<file path="src/rtl/uart_alu_pkg.sv">
// Shared opcode constants and sequencer state encoding for the UART ALU slot.
package uart_alu_pkg;

    localparam logic [7:0] OP_ADD = 8'h20;
    localparam logic [7:0] OP_SUB = 8'h22;
    localparam logic [7:0] OP_AND = 8'h24;
    localparam logic [7:0] OP_OR  = 8'h25;
    localparam logic [7:0] OP_XOR = 8'h26;
    localparam logic [7:0] OP_NOR = 8'h27;
    localparam logic [7:0] OP_SRA = 8'h03;
    localparam logic [7:0] OP_SRL = 8'h02;

    localparam logic [2:0] ST_GET_A    = 3'd0;
    localparam logic [2:0] ST_GET_B    = 3'd1;
    localparam logic [2:0] ST_GET_OP   = 3'd2;
    localparam logic [2:0] ST_COMPUTE  = 3'd3;
    localparam logic [2:0] ST_SEND     = 3'd4;

    typedef enum logic [2:0] {
        GET_A   = ST_GET_A,
        GET_B   = ST_GET_B,
        GET_OP  = ST_GET_OP,
        COMPUTE = ST_COMPUTE,
        SEND    = ST_SEND
    } state_t;

endpackage

</file>
<file path="src/rtl/uart_alu_ctrl_alu_core.sv">
// Combinational N-bit ALU; op_valid drops for any opcode outside the supported set.
module alu_core
    import uart_alu_pkg::*;
#(
    parameter int N = 8
) (
    input  logic [N-1:0] a,
    input  logic [N-1:0] b,
    input  logic [N-1:0] op,
    output logic [N-1:0] result,
    output logic         op_valid
);

    // Opcode is matched zero-extended, so wide operands with high bits set never alias.
    localparam int W = (N > 8) ? N : 8;
    localparam logic [N:0] N_VAL = (N+1)'(N);

    logic [W-1:0] op_x;
    logic         shift_big;

    assign op_x      = W'(op);
    assign shift_big = ({1'b0, b} >= N_VAL);

    always_comb begin
        result   = '0;
        op_valid = 1'b1;
        case (op_x)
            W'(OP_ADD): result = a + b;
            W'(OP_SUB): result = a - b;
            W'(OP_AND): result = a & b;
            W'(OP_OR):  result = a | b;
            W'(OP_XOR): result = a ^ b;
            W'(OP_NOR): result = ~(a | b);
            W'(OP_SRA): result = shift_big ? {N{a[N-1]}} : $unsigned($signed(a) >>> b);
            W'(OP_SRL): result = shift_big ? '0 : (a >> b);
            default:    op_valid = 1'b0;
        endcase
    end

endmodule

</file>
<file path="src/rtl/uart_alu_ctrl.sv">
// Frame sequencer: pops A, B, opcode from the RX FIFO, computes, pushes one result byte.
//   state   | meaning
//   GET_A   | idle, waiting for operand A
//   GET_B   | waiting for operand B
//   GET_OP  | waiting for opcode
//   COMPUTE | register ALU result, update err_op
//   SEND    | push result, stall while TX FIFO full
module uart_alu_ctrl
    import uart_alu_pkg::*;
#(
    parameter int DBIT = 8,
    parameter int N    = 8
) (
    input  logic            clk,
    input  logic            reset,
    input  logic [DBIT-1:0] rx_data,
    input  logic            rx_empty,
    output logic            rd_uart,
    output logic [DBIT-1:0] tx_data,
    input  logic            tx_full,
    output logic            wr_uart,
    output logic            busy,
    output logic            err_op
);

    state_t         state_q, state_d;
    logic [N-1:0]   a_q, a_d;
    logic [N-1:0]   b_q, b_d;
    logic [N-1:0]   op_q, op_d;
    logic [N-1:0]   res_q, res_d;
    logic           err_q, err_d;
    logic [N-1:0]   alu_res;
    logic           alu_valid;
    logic           in_get;

    alu_core #(.N(N)) u_alu (
        .a        (a_q),
        .b        (b_q),
        .op       (op_q),
        .result   (alu_res),
        .op_valid (alu_valid)
    );

    always_comb begin
        state_d = state_q;
        a_d     = a_q;
        b_d     = b_q;
        op_d    = op_q;
        res_d   = res_q;
        err_d   = err_q;
        case (state_q)
            GET_A: if (!rx_empty) begin
                a_d     = rx_data[N-1:0];
                state_d = GET_B;
            end
            GET_B: if (!rx_empty) begin
                b_d     = rx_data[N-1:0];
                state_d = GET_OP;
            end
            GET_OP: if (!rx_empty) begin
                op_d    = rx_data[N-1:0];
                state_d = COMPUTE;
            end
            COMPUTE: begin
                res_d   = alu_res;
                err_d   = err_q | ~alu_valid;
                state_d = SEND;
            end
            SEND: if (!tx_full) state_d = GET_A;
            default: state_d = GET_A;
        endcase
    end

    always_ff @(posedge clk or negedge reset) begin
        if (!reset) begin
            state_q <= GET_A;
            a_q     <= '0;
            b_q     <= '0;
            op_q    <= '0;
            res_q   <= '0;
            err_q   <= 1'b0;
        end else begin
            state_q <= state_d;
            a_q     <= a_d;
            b_q     <= b_d;
            op_q    <= op_d;
            res_q   <= res_d;
            err_q   <= err_d;
        end
    end

    // Strobes are gated by reset so no FIFO traffic leaks out while it is held.
    assign in_get  = (state_q == GET_A) || (state_q == GET_B) || (state_q == GET_OP);
    assign rd_uart = reset & in_get & ~rx_empty;
    assign wr_uart = reset & (state_q == SEND) & ~tx_full;
    assign tx_data = DBIT'(res_q);
    assign busy    = (state_q != GET_A);
    assign err_op  = err_q;

endmodule
</file>
<file path="config.mk">
export PLATFORM = asap7
export DESIGN_NAME = uart_alu_ctrl
export DESIGN_NICKNAME = d
export VERILOG_FILES = /design/src/rtl/uart_alu_pkg.sv /design/src/rtl/uart_alu_ctrl_alu_core.sv /design/src/rtl/uart_alu_ctrl.sv
export SDC_FILE = /design/constraint.sdc
export NUM_CORES = 1
export LEC_CHECK = 0
export ABC_AREA = 0
export ABC_CLOCK_PERIOD_IN_PS = 601
export BUFFER_PORTS_ARGS = -buffer_cell BUFx2_ASAP7_75t_R
export CAP_MARGIN = 15
export CORE_MARGIN = 1
export CORE_UTILIZATION = 45
export CORNER = WC
export CTS_CLUSTER_DIAMETER = 25
export DETAILED_ROUTE_END_ITERATION = 8
export PLACE_DENSITY = 0.77
export SLEW_MARGIN = 20
export SYNTH_ARGS = -nofsm -noshare
export SYNTH_HDL_FRONTEND = slang
export SYNTH_HIERARCHICAL = 1
export SYNTH_MINIMUM_KEEP_SIZE = 0
export SYNTH_SLANG_ARGS = --single-unit
export TNS_END_PERCENT = 10
</file>
<file path="constraint.sdc">
# times in ps, capacitances in fF
create_clock -name clk -period 601 [get_ports clk]
set_input_delay 120.2 -clock clk [delete_from_list [all_inputs] [get_ports clk]]
set_output_delay 120.2 -clock clk [all_outputs]
set_load 0.5 [all_outputs]
</file>
* Yosys cells after proc, flatten, opt, wreduce, memory -nomap -nowiden
Index checks and enable logic that the tools add are counted.
** Storage, ports and cells
- Flip-flop bits (word level) :: 36
** Cells by class
- Add/subtract/negate cells :: 2
- Order comparisons :: 1
- Equal/unequal tests :: 16
- Shifts and indexed selects :: 2
- Mux-type cells :: 9
- Bitwise operators :: 12
- Reductions and logical operators :: 9
** Operators by type and width (number)
- one-hot mux 8 bit (8 select lines) :: 1
- equality test 8 x 6 -> 1 bit (second input constant) :: 6
- equality test 8 x 2 -> 1 bit (second input constant) :: 2
- 2-to-1 mux 8 bit :: 2
- one-hot mux 3 bit (5 select lines) :: 1
- 2-to-1 mux 3 bit :: 4
- adder 8 bit :: 1
- bitwise AND 8 bit :: 1
- greater-or-equal comparator 8 x 4 -> 1 bit (second input constant) :: 1
- inequality test 2 bit (second input constant) :: 4
- NOT 8 bit :: 1
- OR 8 bit :: 1
- OR reduction 8 bit :: 1
- >> shifter 8 x 8 -> 8 bit :: 1
- >>> shifter 8 x 8 -> 8 bit :: 1
- subtractor 8 bit :: 1
- bitwise XOR 8 bit :: 1
- equality test 3 x 2 -> 1 bit (second input constant) :: 2
- AND reduction 2 bit :: 3
- bitwise AND 1 bit :: 4
- AND reduction 4 bit :: 1
- equality test 3 x 1 -> 1 bit (second input constant) :: 1
- equality test 3 bit (second input constant) :: 1
- logical NOT 3 bit :: 1
- 5 further kinds :: 8

* Logic depth before layout (Yosys ltp)
Gate-level depths: netlist (run 1).
- Depth in word-level cells :: 5
- Mapped depth :: 13
- Gate-level depth less buffers :: 11

* Cells and area by module
The synthesis (run 1) kept the hierarchy.
** By module, submodules not included
- alu_core :: times used 1, cells each 301, area an instance 31.376 um^2, seq. area each 0.000 um^2
- uart_alu_ctrl :: times used 1, cells each 167, area an instance 24.422 um^2, seq. area each 13.647 um^2

* Worst setup path before layout (run 1)
OpenSTA, ideal clock, no wires.
- Path type :: register to register
- From :: register op_q[1]
- To :: register res_q[7] (netlist: tx_data[7])
- Library setup time :: 35.1 ps
- Data arrival time :: 631.0 ps
- Slack :: -65.2 ps
- Stages on the path, launching flop included :: 14
- Period minus slack after synthesis :: 666.2 ps
- Cell sequence :: DFFASRHQNx1 INVx1 INVx1 OR5x1 BUFx6f BUFx6f AO21x1 AOI22x1 AO221x1 OA31x2 AO31x2 AO31x2 AND3x1 AO21x1
** On the way
- Longest elaborated chain between the ends :: 2
- Elaborated cells between the ends (all ways) :: 9
** Ends and longest elaborated chain
- start, declared :: line uart_alu_ctrl.sv:29 : logic [N-1:0] op_q, op_d;
- start signal, assigned :: line uart_alu_ctrl.sv:86 : op_q <= op_d;
- equality test 8 x 2 -> 1 bit / equality test 8 x 6 -> 1 bit (equally long branches) :: line uart_alu_ctrl_alu_core.sv:27 : case (op_x)
- one-hot mux 8 bit (8 select lines) (*) :: line uart_alu_ctrl_alu_core.sv:27
- via alu_res[7] :: line uart_alu_ctrl.sv:32 : logic [N-1:0] alu_res;
- end signal, assigned :: line uart_alu_ctrl.sv:87 : res_q <= res_d;
- end, declared :: line uart_alu_ctrl.sv:30 : logic [N-1:0] res_q, res_d;
The timed path passes the listed nets; every way through them passes the cells marked *.
A chain may end at the register's enable or synchronous reset.

* Worst setup path in the final report (run 1)
- From :: register op_q[6]
- To :: register res_q[7] (netlist: tx_data[7])
Same word-level chain as after synthesis.

==> results of run 1 <==
[per-stage QoR]
stage | utilization (%) | cell area, um^2
after CTS | 54.5 | 65.1
after global placement | 53.7 | 64.2
final | 54.9 | 65.6
after global routing | 54.9 | 65.6
after detailed placement | 53.7 | 64.2
after floorplan | - | 57.5
[worst max-delay path: stages, from the launching register on]
cell and delay [ps]:
DFFASRHQNx1 85, INVx1 17, OR4x1 64, OR5x1 72
BUFx6f 39, BUFx6f 35, NAND3x1 31, AO221x1 55
AO221x1 41, OA31x2 42, AO31x2 32, AO31x2 30
AND3x1 35, AO21x1 25
[worst max path at each step]
stage | startpoint | endpoint | slack (ps) | depth (start not counted)
after floorplan | op_q[6] | tx_data[7] | -33 | 13
after global placement | op_q[6] | tx_data[4] | -24 | 12
after detailed placement | op_q[6] | tx_data[4] | -27 | 12
after CTS | op_q[6] | tx_data[4] | -31 | 12
after global routing | op_q[6] | tx_data[4] | -49 | 12
final | op_q[6] | tx_data[7] | -31 | 13
[per-layer routing]
metal	wire (um)	vias up	part of all wire [%]	global-route usage, %
M3	668	320	52	18.9
M2	462	2650	36	20.8
M1	-	1826	-	-
M6	0	0	0	0
M7	0	-	0	0
M4	131	34	10	1.38
M5	34	0	2.6	2.21
[kinds of logic (layout without fill, tap and decap cells)]
kind of cell             count (synthesis)  after routing
other                                    1             36
flip-flops                              36             36
buffers and inverters                   97            168
XOR/XNOR                                24             24
adder cells (fa/ha/maj)                  4              4
AO/OA/AOI/OAI                          141            141
AND/OR/NAND/NOR                        165            165
[timing repair]
| action | CTS | global route |
|---|---|---|
| gates resized for setup | 1 | 1 |
| pin swaps | 4 | 1 |
| setup buffers | 0 | 1 |
| setup endpoints to repair | 7 | 7 |
[flip-flops by register name, indices dropped and copies added (netlist names)]
signal,cells
a_q,8
b_q,8
op_q,8
tx_data,8
state_q,3
err_op,1
[synth_stat cells (all sizes together), types with 3 or more instances]
cell,n,area (um^2)
AO21,68,6.30
INV,64,2.84
DFFASRHQN,36,13.6
BUF,33,2.68
AND3,30,2.62
NAND2,23,2.07
AND2,21,1.90
OR3,20,1.75
NOR2,18,1.57
XNOR2,17,2.78
AND4,15,1.55
OA21,15,1.53
OA211,13,1.52
AO221,10,1.46
OR4,10,1.05
NAND3,9,1.44
OAI21,9,1.05
AND5,8,0.933
XOR2,7,1.12
AO32,6,0.700
OR2,6,0.525
AO31,5,1.17
AOI21,4,0.467
MAJ,4,0.525
NOR3,3,0.481
[area by class of cell]
class	instances	share of cell area (%)
Tie cell	36	2.40
Tap cell	80	3.56
Sequential cell	36	20.8
Clock inverter	1	0.111
Inverter	64	4.40
Clock buffer	7	1.20
Timing Repair Buffer	96	11.7
Multi-Input combinational cell	334	55.8
[power breakdown]
group,internal (mW),switching (mW),total [mW]
Clock,0.0190,0.0190,0.0380
Sequential,0.0865,0.0110,0.0976
Combinational,0.277,0.276,0.554
[placed cells by master, fill, tap and decap left out, types with 20 or more instances in the layout]
cell type	instances
AO21x2	24
TIEHIx1	36
OR3x1	20
BUFx2	83
NAND2x1	22
AO21x1	44
AND2x2	20
DFFASRHQNx1	36
AND3x1	30
INVx1	58
==> qor.csv, run 1 <==
stage,metric,value,unit
critical_path,arrival,686,ps
finish,fillers,618,
timing,clock-skew-final,5.86,ps
critical_path,crit_type,reg2reg,
synthesis,synth_comb_area_leader,simple AND/OR/NAND/NOR gates,
global_routing,first_global_vias,4231,
floorplanning,num_io_pins,24,
synthesis,synth_seq_area_share,24.5,%
critical_path,timing.reg2reg.setup_slack,-31,ps
drt,drt-pass1-iter-count,4,
placed_design,dpl.hpwl,1030,um
drt,via_count,4830,
clocking,clock_latency,81,ps
critical_path,ff2ff_path_depth,13,
finish,finalNetCount,585,
power_and_ir_drop,p_per_area,10500,nW/um^2
critical_path,path_max_fanout,14,
status,status,"complete, but fails checks",
clocking,numCtsBuffers,5,
clocking,tritoncts,done,
floorplanning,dieArea,173,um^2
timing,min_period_over_period,105,%
critical_path,startpoint_type,flip-flop,
drt,via_per_inst,7.39,
clocking,cts_hold_buf,0,
finish,syn_to_final_growth,17.5,%
floorplanning,die_w,13.1,um
power_and_ir_drop,p_leak,692,nW
timing,rsz0062_at_grt,yes,
synthesis,synth.ff_latch_count,36,
critical_path,r2r_start,op_q[6],
timing,whs,62.9,ps
critical_path,r2r_end,tx_data[7],
finish,fin_cells,654,
clocking,clock-sinks,36,
floorplanning,dieHeight,13.1,um
status,violations,setup timing,
synthesis,synth_area,55.8,um^2
finish,drive_gt1_share,39.5,%
clocking,htreeDepth,2,
placed_design,post-place-ws,-27.4,ps
global_routing,grt_pass1_wl,2060,um
drt,drtIter0Drc,155,
global_routing,grt_start_max_net_pins,37,
synthesis,synth_area_per_cell,0.119,um^2
critical_path,cp-end-kind,flip-flop,
synthesis,synthCells,468,
drt,detail-route-antenna-nets,0,
synthesis,synth_xor_area_share,7.00,%
flow_run,drv_cap,0,
finish,antenna_cells,0,
critical_path,required,655,ps
placed_design,portBuffers,23,
placed_design,dp.cells,643,
synthesis,synthAdderAreaFrac,0.941,%
synthesis,yosysUniqueCellTypes,43,
timing,report.final.slew_viol_count,0,
synthesis,yosysWarnings,33,
clocking,root_buffer,BUFx4,
floorplanning,core,120,um^2
placed_design,finalWeightedCongestion,0.624,
hold_path,min_path_type,in2async,
synthesis,synthArstFlopShare,100,%
finish,seq_area,13.6,um^2
timing,fmaxAchievable,1580,MHz
synthesis,yosys.area_share.simple,28.9,%
clocking,clk_pin_slew,35,ps
timing,setup_viol,6,
timing,slew_headroom,47.6,%
power_and_ir_drop,power,0.690,mW
drt,drc_errors,0,
synthesis,synthFlopType,DFFASRHQNx1,
timing,setup_slack,-31.0,ps
power_and_ir_drop,ir_worst_vdd,6250,uV
finish,multi_input_area,36.6,um^2
timing,worstMarginPinSlew,168,ps
timing,fin_crit,632,ps
drt,routed_wl,1300,um
drt,wire_per_inst,1.98,um
clocking,clock_path_buffers,2,
floorplanning,rows,40,
floorplanning,start_util,46.7,%
timing,finalHoldViolCount,0,
global_routing,gr-total-overflow,0,
global_routing,track_usage,8.96,%
timing,tns,-110,ps
synthesis,synth_compound_area_share,28.7,%
Power figures use the tool's default switching activity.
==> inputs of run 2 (changes only) <==
--- a/config.mk
+++ b/config.mk
@@ -6,7 +6,6 @@
 export NUM_CORES = 1
 export LEC_CHECK = 0
 export ABC_AREA = 0
-export ABC_CLOCK_PERIOD_IN_PS = 601
 export BUFFER_PORTS_ARGS = -buffer_cell BUFx2_ASAP7_75t_R
 export CAP_MARGIN = 15
 export CORE_MARGIN = 1
@@ -14,7 +13,7 @@
 export CORNER = WC
 export CTS_CLUSTER_DIAMETER = 25
 export DETAILED_ROUTE_END_ITERATION = 8
-export PLACE_DENSITY = 0.77
+export PLACE_DENSITY = 0.66
 export SLEW_MARGIN = 20
 export SYNTH_ARGS = -nofsm -noshare
 export SYNTH_HDL_FRONTEND = slang
==> qor.csv, run 2 (synthesized netlist as in run 1, its figures left out) <==
stage,metric,value,unit
status,status,"complete, but fails checks",
status,violations,setup timing,
critical_path,path_max_fanout,14,
critical_path,critPathMaxStageDelay,86,ps
floorplanning,dieArea,173,um^2
floorplanning,die_w,13.1,um
timing,worstMarginPinSlew,167,ps
finish,syn_to_final_growth,16.2,%
timing,rsz0062_at_grt,yes,
power_and_ir_drop,swShare,44.2,%
timing,finalHoldViolCount,0,
critical_path,crit_buf_inv,2,
clocking,cts_hold_buf,0,
drt,detail-route-antenna-nets,0,
drt,via_count,4702,
clocking,clk_pin_slew,33,ps
drt,wire_per_inst,2.04,um
power_and_ir_drop,p_int,0.381,mW
placed_design,finalWeightedCongestion,0.629,
critical_path,crit_type,reg2reg,
finish,layout_common_cells,"BUFx2, INVx1, AO21x1",
finish,layout_commonest_cell,BUFx2,
clocking,htreeDepth,2,
drt,routed_wl,1310,um
global_routing,grt_start_max_net_pins,25,
hold_path,min_path_type,in2async,
timing,slew_headroom,47.7,%
placed_design,dpl.hpwl,1040,um
power_and_ir_drop,p_leak,681,nW
finish,antenna_cells,0,
drt,via_per_inst,7.31,
timing,min_period_over_period,104,%
clocking,clock_latency,81,ps
critical_path,cp-end-kind,flip-flop,
finish,final_util,54.2,%
drt,drtIter0Drc,101,
global_routing,grt_pass1_wl,2100,um
floorplanning,start_util,46.7,%
clocking,tritoncts,done,
floorplanning,dieHeight,13.1,um
power_and_ir_drop,ir_worst_vdd,5720,uV
floorplanning,rows,40,
drt,drc_errors,0,
timing,tns,-99.8,ps
global_routing,first_global_vias,4277,
critical_path,required,654,ps
timing,fmaxAchievable,1590,MHz
critical_path,r2r_start,op_q[3],
power_and_ir_drop,power_switching,0.302,mW
critical_path,crit_chain,INVx1 > OR4x1 > OR5x1 > BUFx6f > OA21x2 > OA211x2 > AO221x1 > OA211x2 > XNOR2x1 > AO221x1 > AND3x1 > AO21x1,
timing,fin_crit,628,ps
critical_path,startpoint_type,flip-flop,
power_and_ir_drop,p_seq_share,14.2,%
clocking,cts_setup_buffers,0,
floorplanning,num_io_pins,24,
drt,drt-pass1-iter-count,4,
clocking,clock-sinks,36,
global_routing,gr-total-overflow,0,
power_and_ir_drop,pwr-share-clk,5.6,%
power_and_ir_drop,power,0.684,mW
power_and_ir_drop,p_per_area,10600,nW/um^2
critical_path,arrival,681,ps
placed_design,portBuffers,23,
flow_run,drv_cap,0,
placed_design,post-place-ws,-26.0,ps
critical_path,slowest_stage,DFFASRHQNx1,
finish,finalNetCount,575,
clocking,root_buffer,BUFx4,
critical_path,startpoint,op_q[3],
global_routing,track_usage,9.12,%
critical_path,critPathTopFamily,compound AO/OA/AOI/OAI gates,
floorplanning,core,120,um^2
power_and_ir_drop,comb_power_share,80.2,%
timing,setup_slack,-27.0,ps
clocking,clock_path_buffers,2,
timing,clock-skew-final,4.90,ps
timing,setup_viol,6,
finish,drive_gt1_share,38.5,%
clocking,numCtsBuffers,5,
timing,report.final.slew_viol_count,0,
-- run 2: cell count changes in the layout (fill, tap and decap cells not counted), sizes merged --
cell | before | now
BUF | 103 | 93
INV | 65 | 64
-- run 2: repair_timing --
action / CTS / global route
setup endpoints to repair: 6 / 6
pin swaps: 1 / 3
hold endpoints to repair: 0 / 0
gates resized for setup: 1 / 2
-- run 2: final cells by class --
type / count / area (um^2)
fill: 656 / 54.7
multi-input combinational: 334 / 36.7
sequential: 36 / 13.6
timing repair buffer: 86 / 6.87
inverter: 64 / 2.87
tap: 80 / 2.33
tie: 36 / 1.57
clock buffer: 7 / 0.860
-- run 2: final timing paths --
path | slack (ps) | endpoint | cells past startpoint
hold / removal | 42 | state_q[0] | 1
min in group clk | 69 | state_q[2] | 2
hold reg to reg | 81 | err_op | 1
setup reg to reg | -27 | tx_data[4] | 12
setup / recovery | -27 | tx_data[4] | 12
max in group asynchronous | 411 | a_q[4] | 2
-- run 2: power by group through the flow --
stage / Combinational, mW / Sequential [mW] / Clock (mW)
6_report: 0.549 / 0.0972 / 0.0382
3_3_place_gp: 0.540 / 0.0987 / 0
3_5_place_dp: 0.544 / 0.0989 / 0
2_1_floorplan: 0.449 / 0.0972 / 0
4_1_cts: 0.545 / 0.0973 / 0.0384
5_1_grt: 0.572 / 0.0986 / 0.0402
-- run 2: per-layer routing --
layer / up-vias / part of all wire [%] / routed length (um) / GRT usage (%)
M1: 1806 / - / - / -
M2: 2547 / 36 / 478 / 21.3
M3: 313 / 51 / 672 / 19.3
M4: 36 / 10 / 132 / 1.63
M5: 0 / 2.2 / 29 / 1.72
M6: 0 / 0 / 0 / 0
M7: - / 0 / 0 / 0
-- run 2: metrics by stage --
step           hold WS [ps]  area [um^2]  instances
2_1_floorplan          77.6         57.5        503
3_3_place_gp           80.7         63.9        636
3_5_place_dp           82.0         63.9        636
4_1_cts                42.5         64.7        643
5_1_grt                42.3         64.8        643
6_report               41.7         64.8        643
==> inputs of run 3 (changes only) <==
--- a/config.mk
+++ b/config.mk
@@ -11,6 +11,7 @@
 export CORE_MARGIN = 1
 export CORE_UTILIZATION = 45
 export CORNER = WC
+export CTS_BUF_LIST = BUFx8_ASAP7_75t_R
 export CTS_CLUSTER_DIAMETER = 25
 export DETAILED_ROUTE_END_ITERATION = 8
 export PLACE_DENSITY = 0.66
==> qor.csv, run 3 (synthesized netlist as in run 1, its figures left out) <==
stage,metric,value,unit
timing,slew_headroom,47.4,%
floorplanning,core,120,um^2
clocking,root_buffer,BUFx8,
timing,setup_slack,-24.1,ps
placed_design,place_area,63.9,um^2
global_routing,gr-total-overflow,0,
finish,fillers,650,
clocking,cts_setup_buffers,0,
power_and_ir_drop,pwr-share-clk,7.1,%
critical_path,r2r_end,tx_data[4],
global_routing,track_usage,9.11,%
drt,drt-m2-wl,477,um
drt,drc_errors,0,
drt,wire_per_inst,2.03,um
clocking,tritoncts,done,
finish,layout_common_cells,"BUFx2, INVx1, AO21x1",
finish,antenna_cells,0,
critical_path,crit_chain,INVx1 > OR4x1 > OR5x1 > BUFx6f > OA21x2 > OA211x2 > AO221x1 > OA211x2 > XNOR2x1 > AO221x1 > AND3x1 > AO21x1,
flow_run,drv_cap,0,
finish,fin_area,65.2,um^2
power_and_ir_drop,ir_worst_vdd,5750,uV
status,violations,setup timing,
clocking,htreeDepth,2,
timing,worstMarginPinSlew,168,ps
critical_path,crit_type,reg2reg,
floorplanning,dieArea,173,um^2
power_and_ir_drop,comb_power_share,78.9,%
power_and_ir_drop,power,0.695,mW
timing,rsz0062_at_grt,yes,
status,status,"complete, but fails checks",
power_and_ir_drop,swShare,43.5,%
finish,finalNetCount,575,
timing,fin_crit,625,ps
floorplanning,rows,40,
clocking,numCtsBuffers,5,
placed_design,dp.cells,636,
power_and_ir_drop,p_seq_share,14.0,%
drt,drt-pass1-iter-count,4,
clocking,clock-sinks,36,
critical_path,critPathTopFamily,compound AO/OA/AOI/OAI gates,
power_and_ir_drop,p_per_area,10700,nW/um^2
critical_path,required,639,ps
critical_path,path_depth,12,
finish,syn_to_final_growth,16.8,%
timing,tns,-82.0,ps
critical_path,cp-end-kind,flip-flop,
finish,layout_commonest_cell,BUFx2,
clocking,clock_latency,68,ps
drt,m4RoutedLength,119,um
global_routing,first_global_vias,4272,
critical_path,ff2ff_path_depth,12,
drt,via_count,4699,
global_routing,grt_start_max_net_pins,25,
floorplanning,num_io_pins,24,
critical_path,path_max_fanout,14,
clocking,clk_pin_slew,22,ps
critical_path,timing.reg2reg.setup_slack,-24,ps
finish,drive_gt1_share,38.5,%
critical_path,r2r_start,op_q[3],
drt,drtIter0Drc,118,
drt,via_per_inst,7.31,
floorplanning,dieHeight,13.1,um
hold_path,min_path_type,in2async,
power_and_ir_drop,p_int,0.392,mW
placed_design,post-place-ws,-26.0,ps
placed_design,portBuffers,23,
placed_design,dpl.hpwl,1040,um
timing,fmaxAchievable,1600,MHz
timing,report.final.slew_viol_count,0,
timing,clock-skew-final,3.20,ps
placed_design,finalWeightedCongestion,0.629,
finish,final_util,54.5,%
timing,min_period_over_period,104,%
critical_path,slowest_stage,DFFASRHQNx1,
drt,routed_wl,1300,um
power_and_ir_drop,p_leak,690,nW
finish,fin_cells,643,
timing,setup_viol,6,
timing,finalHoldViolCount,0,
global_routing,grt_pass1_wl,2090,um
floorplanning,die_w,13.1,um
power_and_ir_drop,power_switching,0.302,mW
drt,detail-route-antenna-nets,0,
clocking,clock_path_buffers,2,
critical_path,startpoint_type,flip-flop,
drt,route.m3.wl,676,um
critical_path,arrival,663,ps
critical_path,crit_buf_inv,2,
critical_path,critPathMaxStageDelay,82,ps
floorplanning,start_util,46.7,%
timing,whs,57.4,ps
run 3: changes by cell type in the layout (fill, tap and decap cells not counted):
cell,before,now
BUFx4,5,0
BUFx8,2,7
run 3: power by group through the flow:
stage	registers, mW	logic [mW]	clock network, mW
finish	0.0975	0.548	0.0493
global route	0.0989	0.572	0.0512
CTS	0.0976	0.545	0.0495
detailed placement	0.0989	0.544	0
global placement	0.0987	0.540	0
floorplan	0.0972	0.449	0
run 3: worst max path at each step:
| stage | start | to | slack, ps |
|---|---|---|---|
| 2_1_floorplan | op_q[6] | tx_data[7] | -33 |
| 3_3_place_gp | op_q[6] | tx_data[5] | -21 |
| 3_5_place_dp | op_q[3] | tx_data[5] | -26 |
| 4_1_cts | op_q[3] | tx_data[5] | -27 |
| 5_1_grt | op_q[3] | tx_data[7] | -45 |
| 6_report | op_q[3] | tx_data[4] | -24 |
run 3: layout make-up:
cell class / instances / area [um^2] / share of cell area [%]
clock buffers: 7 / 1.22 / 1.88
inverters: 64 / 2.87 / 4.41
multi-input cells: 334 / 36.7 / 56.3
flip-flops and latches: 36 / 13.6 / 20.9
well taps: 80 / 2.33 / 3.58
tie cells: 36 / 1.57 / 2.42
repair buffers: 86 / 6.87 / 10.5
run 3: worst register-to-register path, stage delays in order (launching register included):
cell	delay (ps)
DFFASRHQNx1	82
INVx1	18
OR4x1	62
OR5x1	73
BUFx6f	40
OA21x2	42
OA211x2	52
AO221x1	46
OA211x2	59
XNOR2x1	19
AO221x1	41
AND3x1	37
AO21x1	24
run 3: timing repair:
item | 4_1_cts | 5_1_grt
pin swaps | 1 | 4
hold buffers | 0 | 0
gates resized for setup | 1 | 2
setup endpoints to repair | 6 | 6
run 3: per-layer routing:
metal	track usage, %	share of wire (%)
M4	1.56	9.1
M7	0	0
M5	1.72	2.0
M2	21.3	37
M6	0	0.23
M3	19.3	52
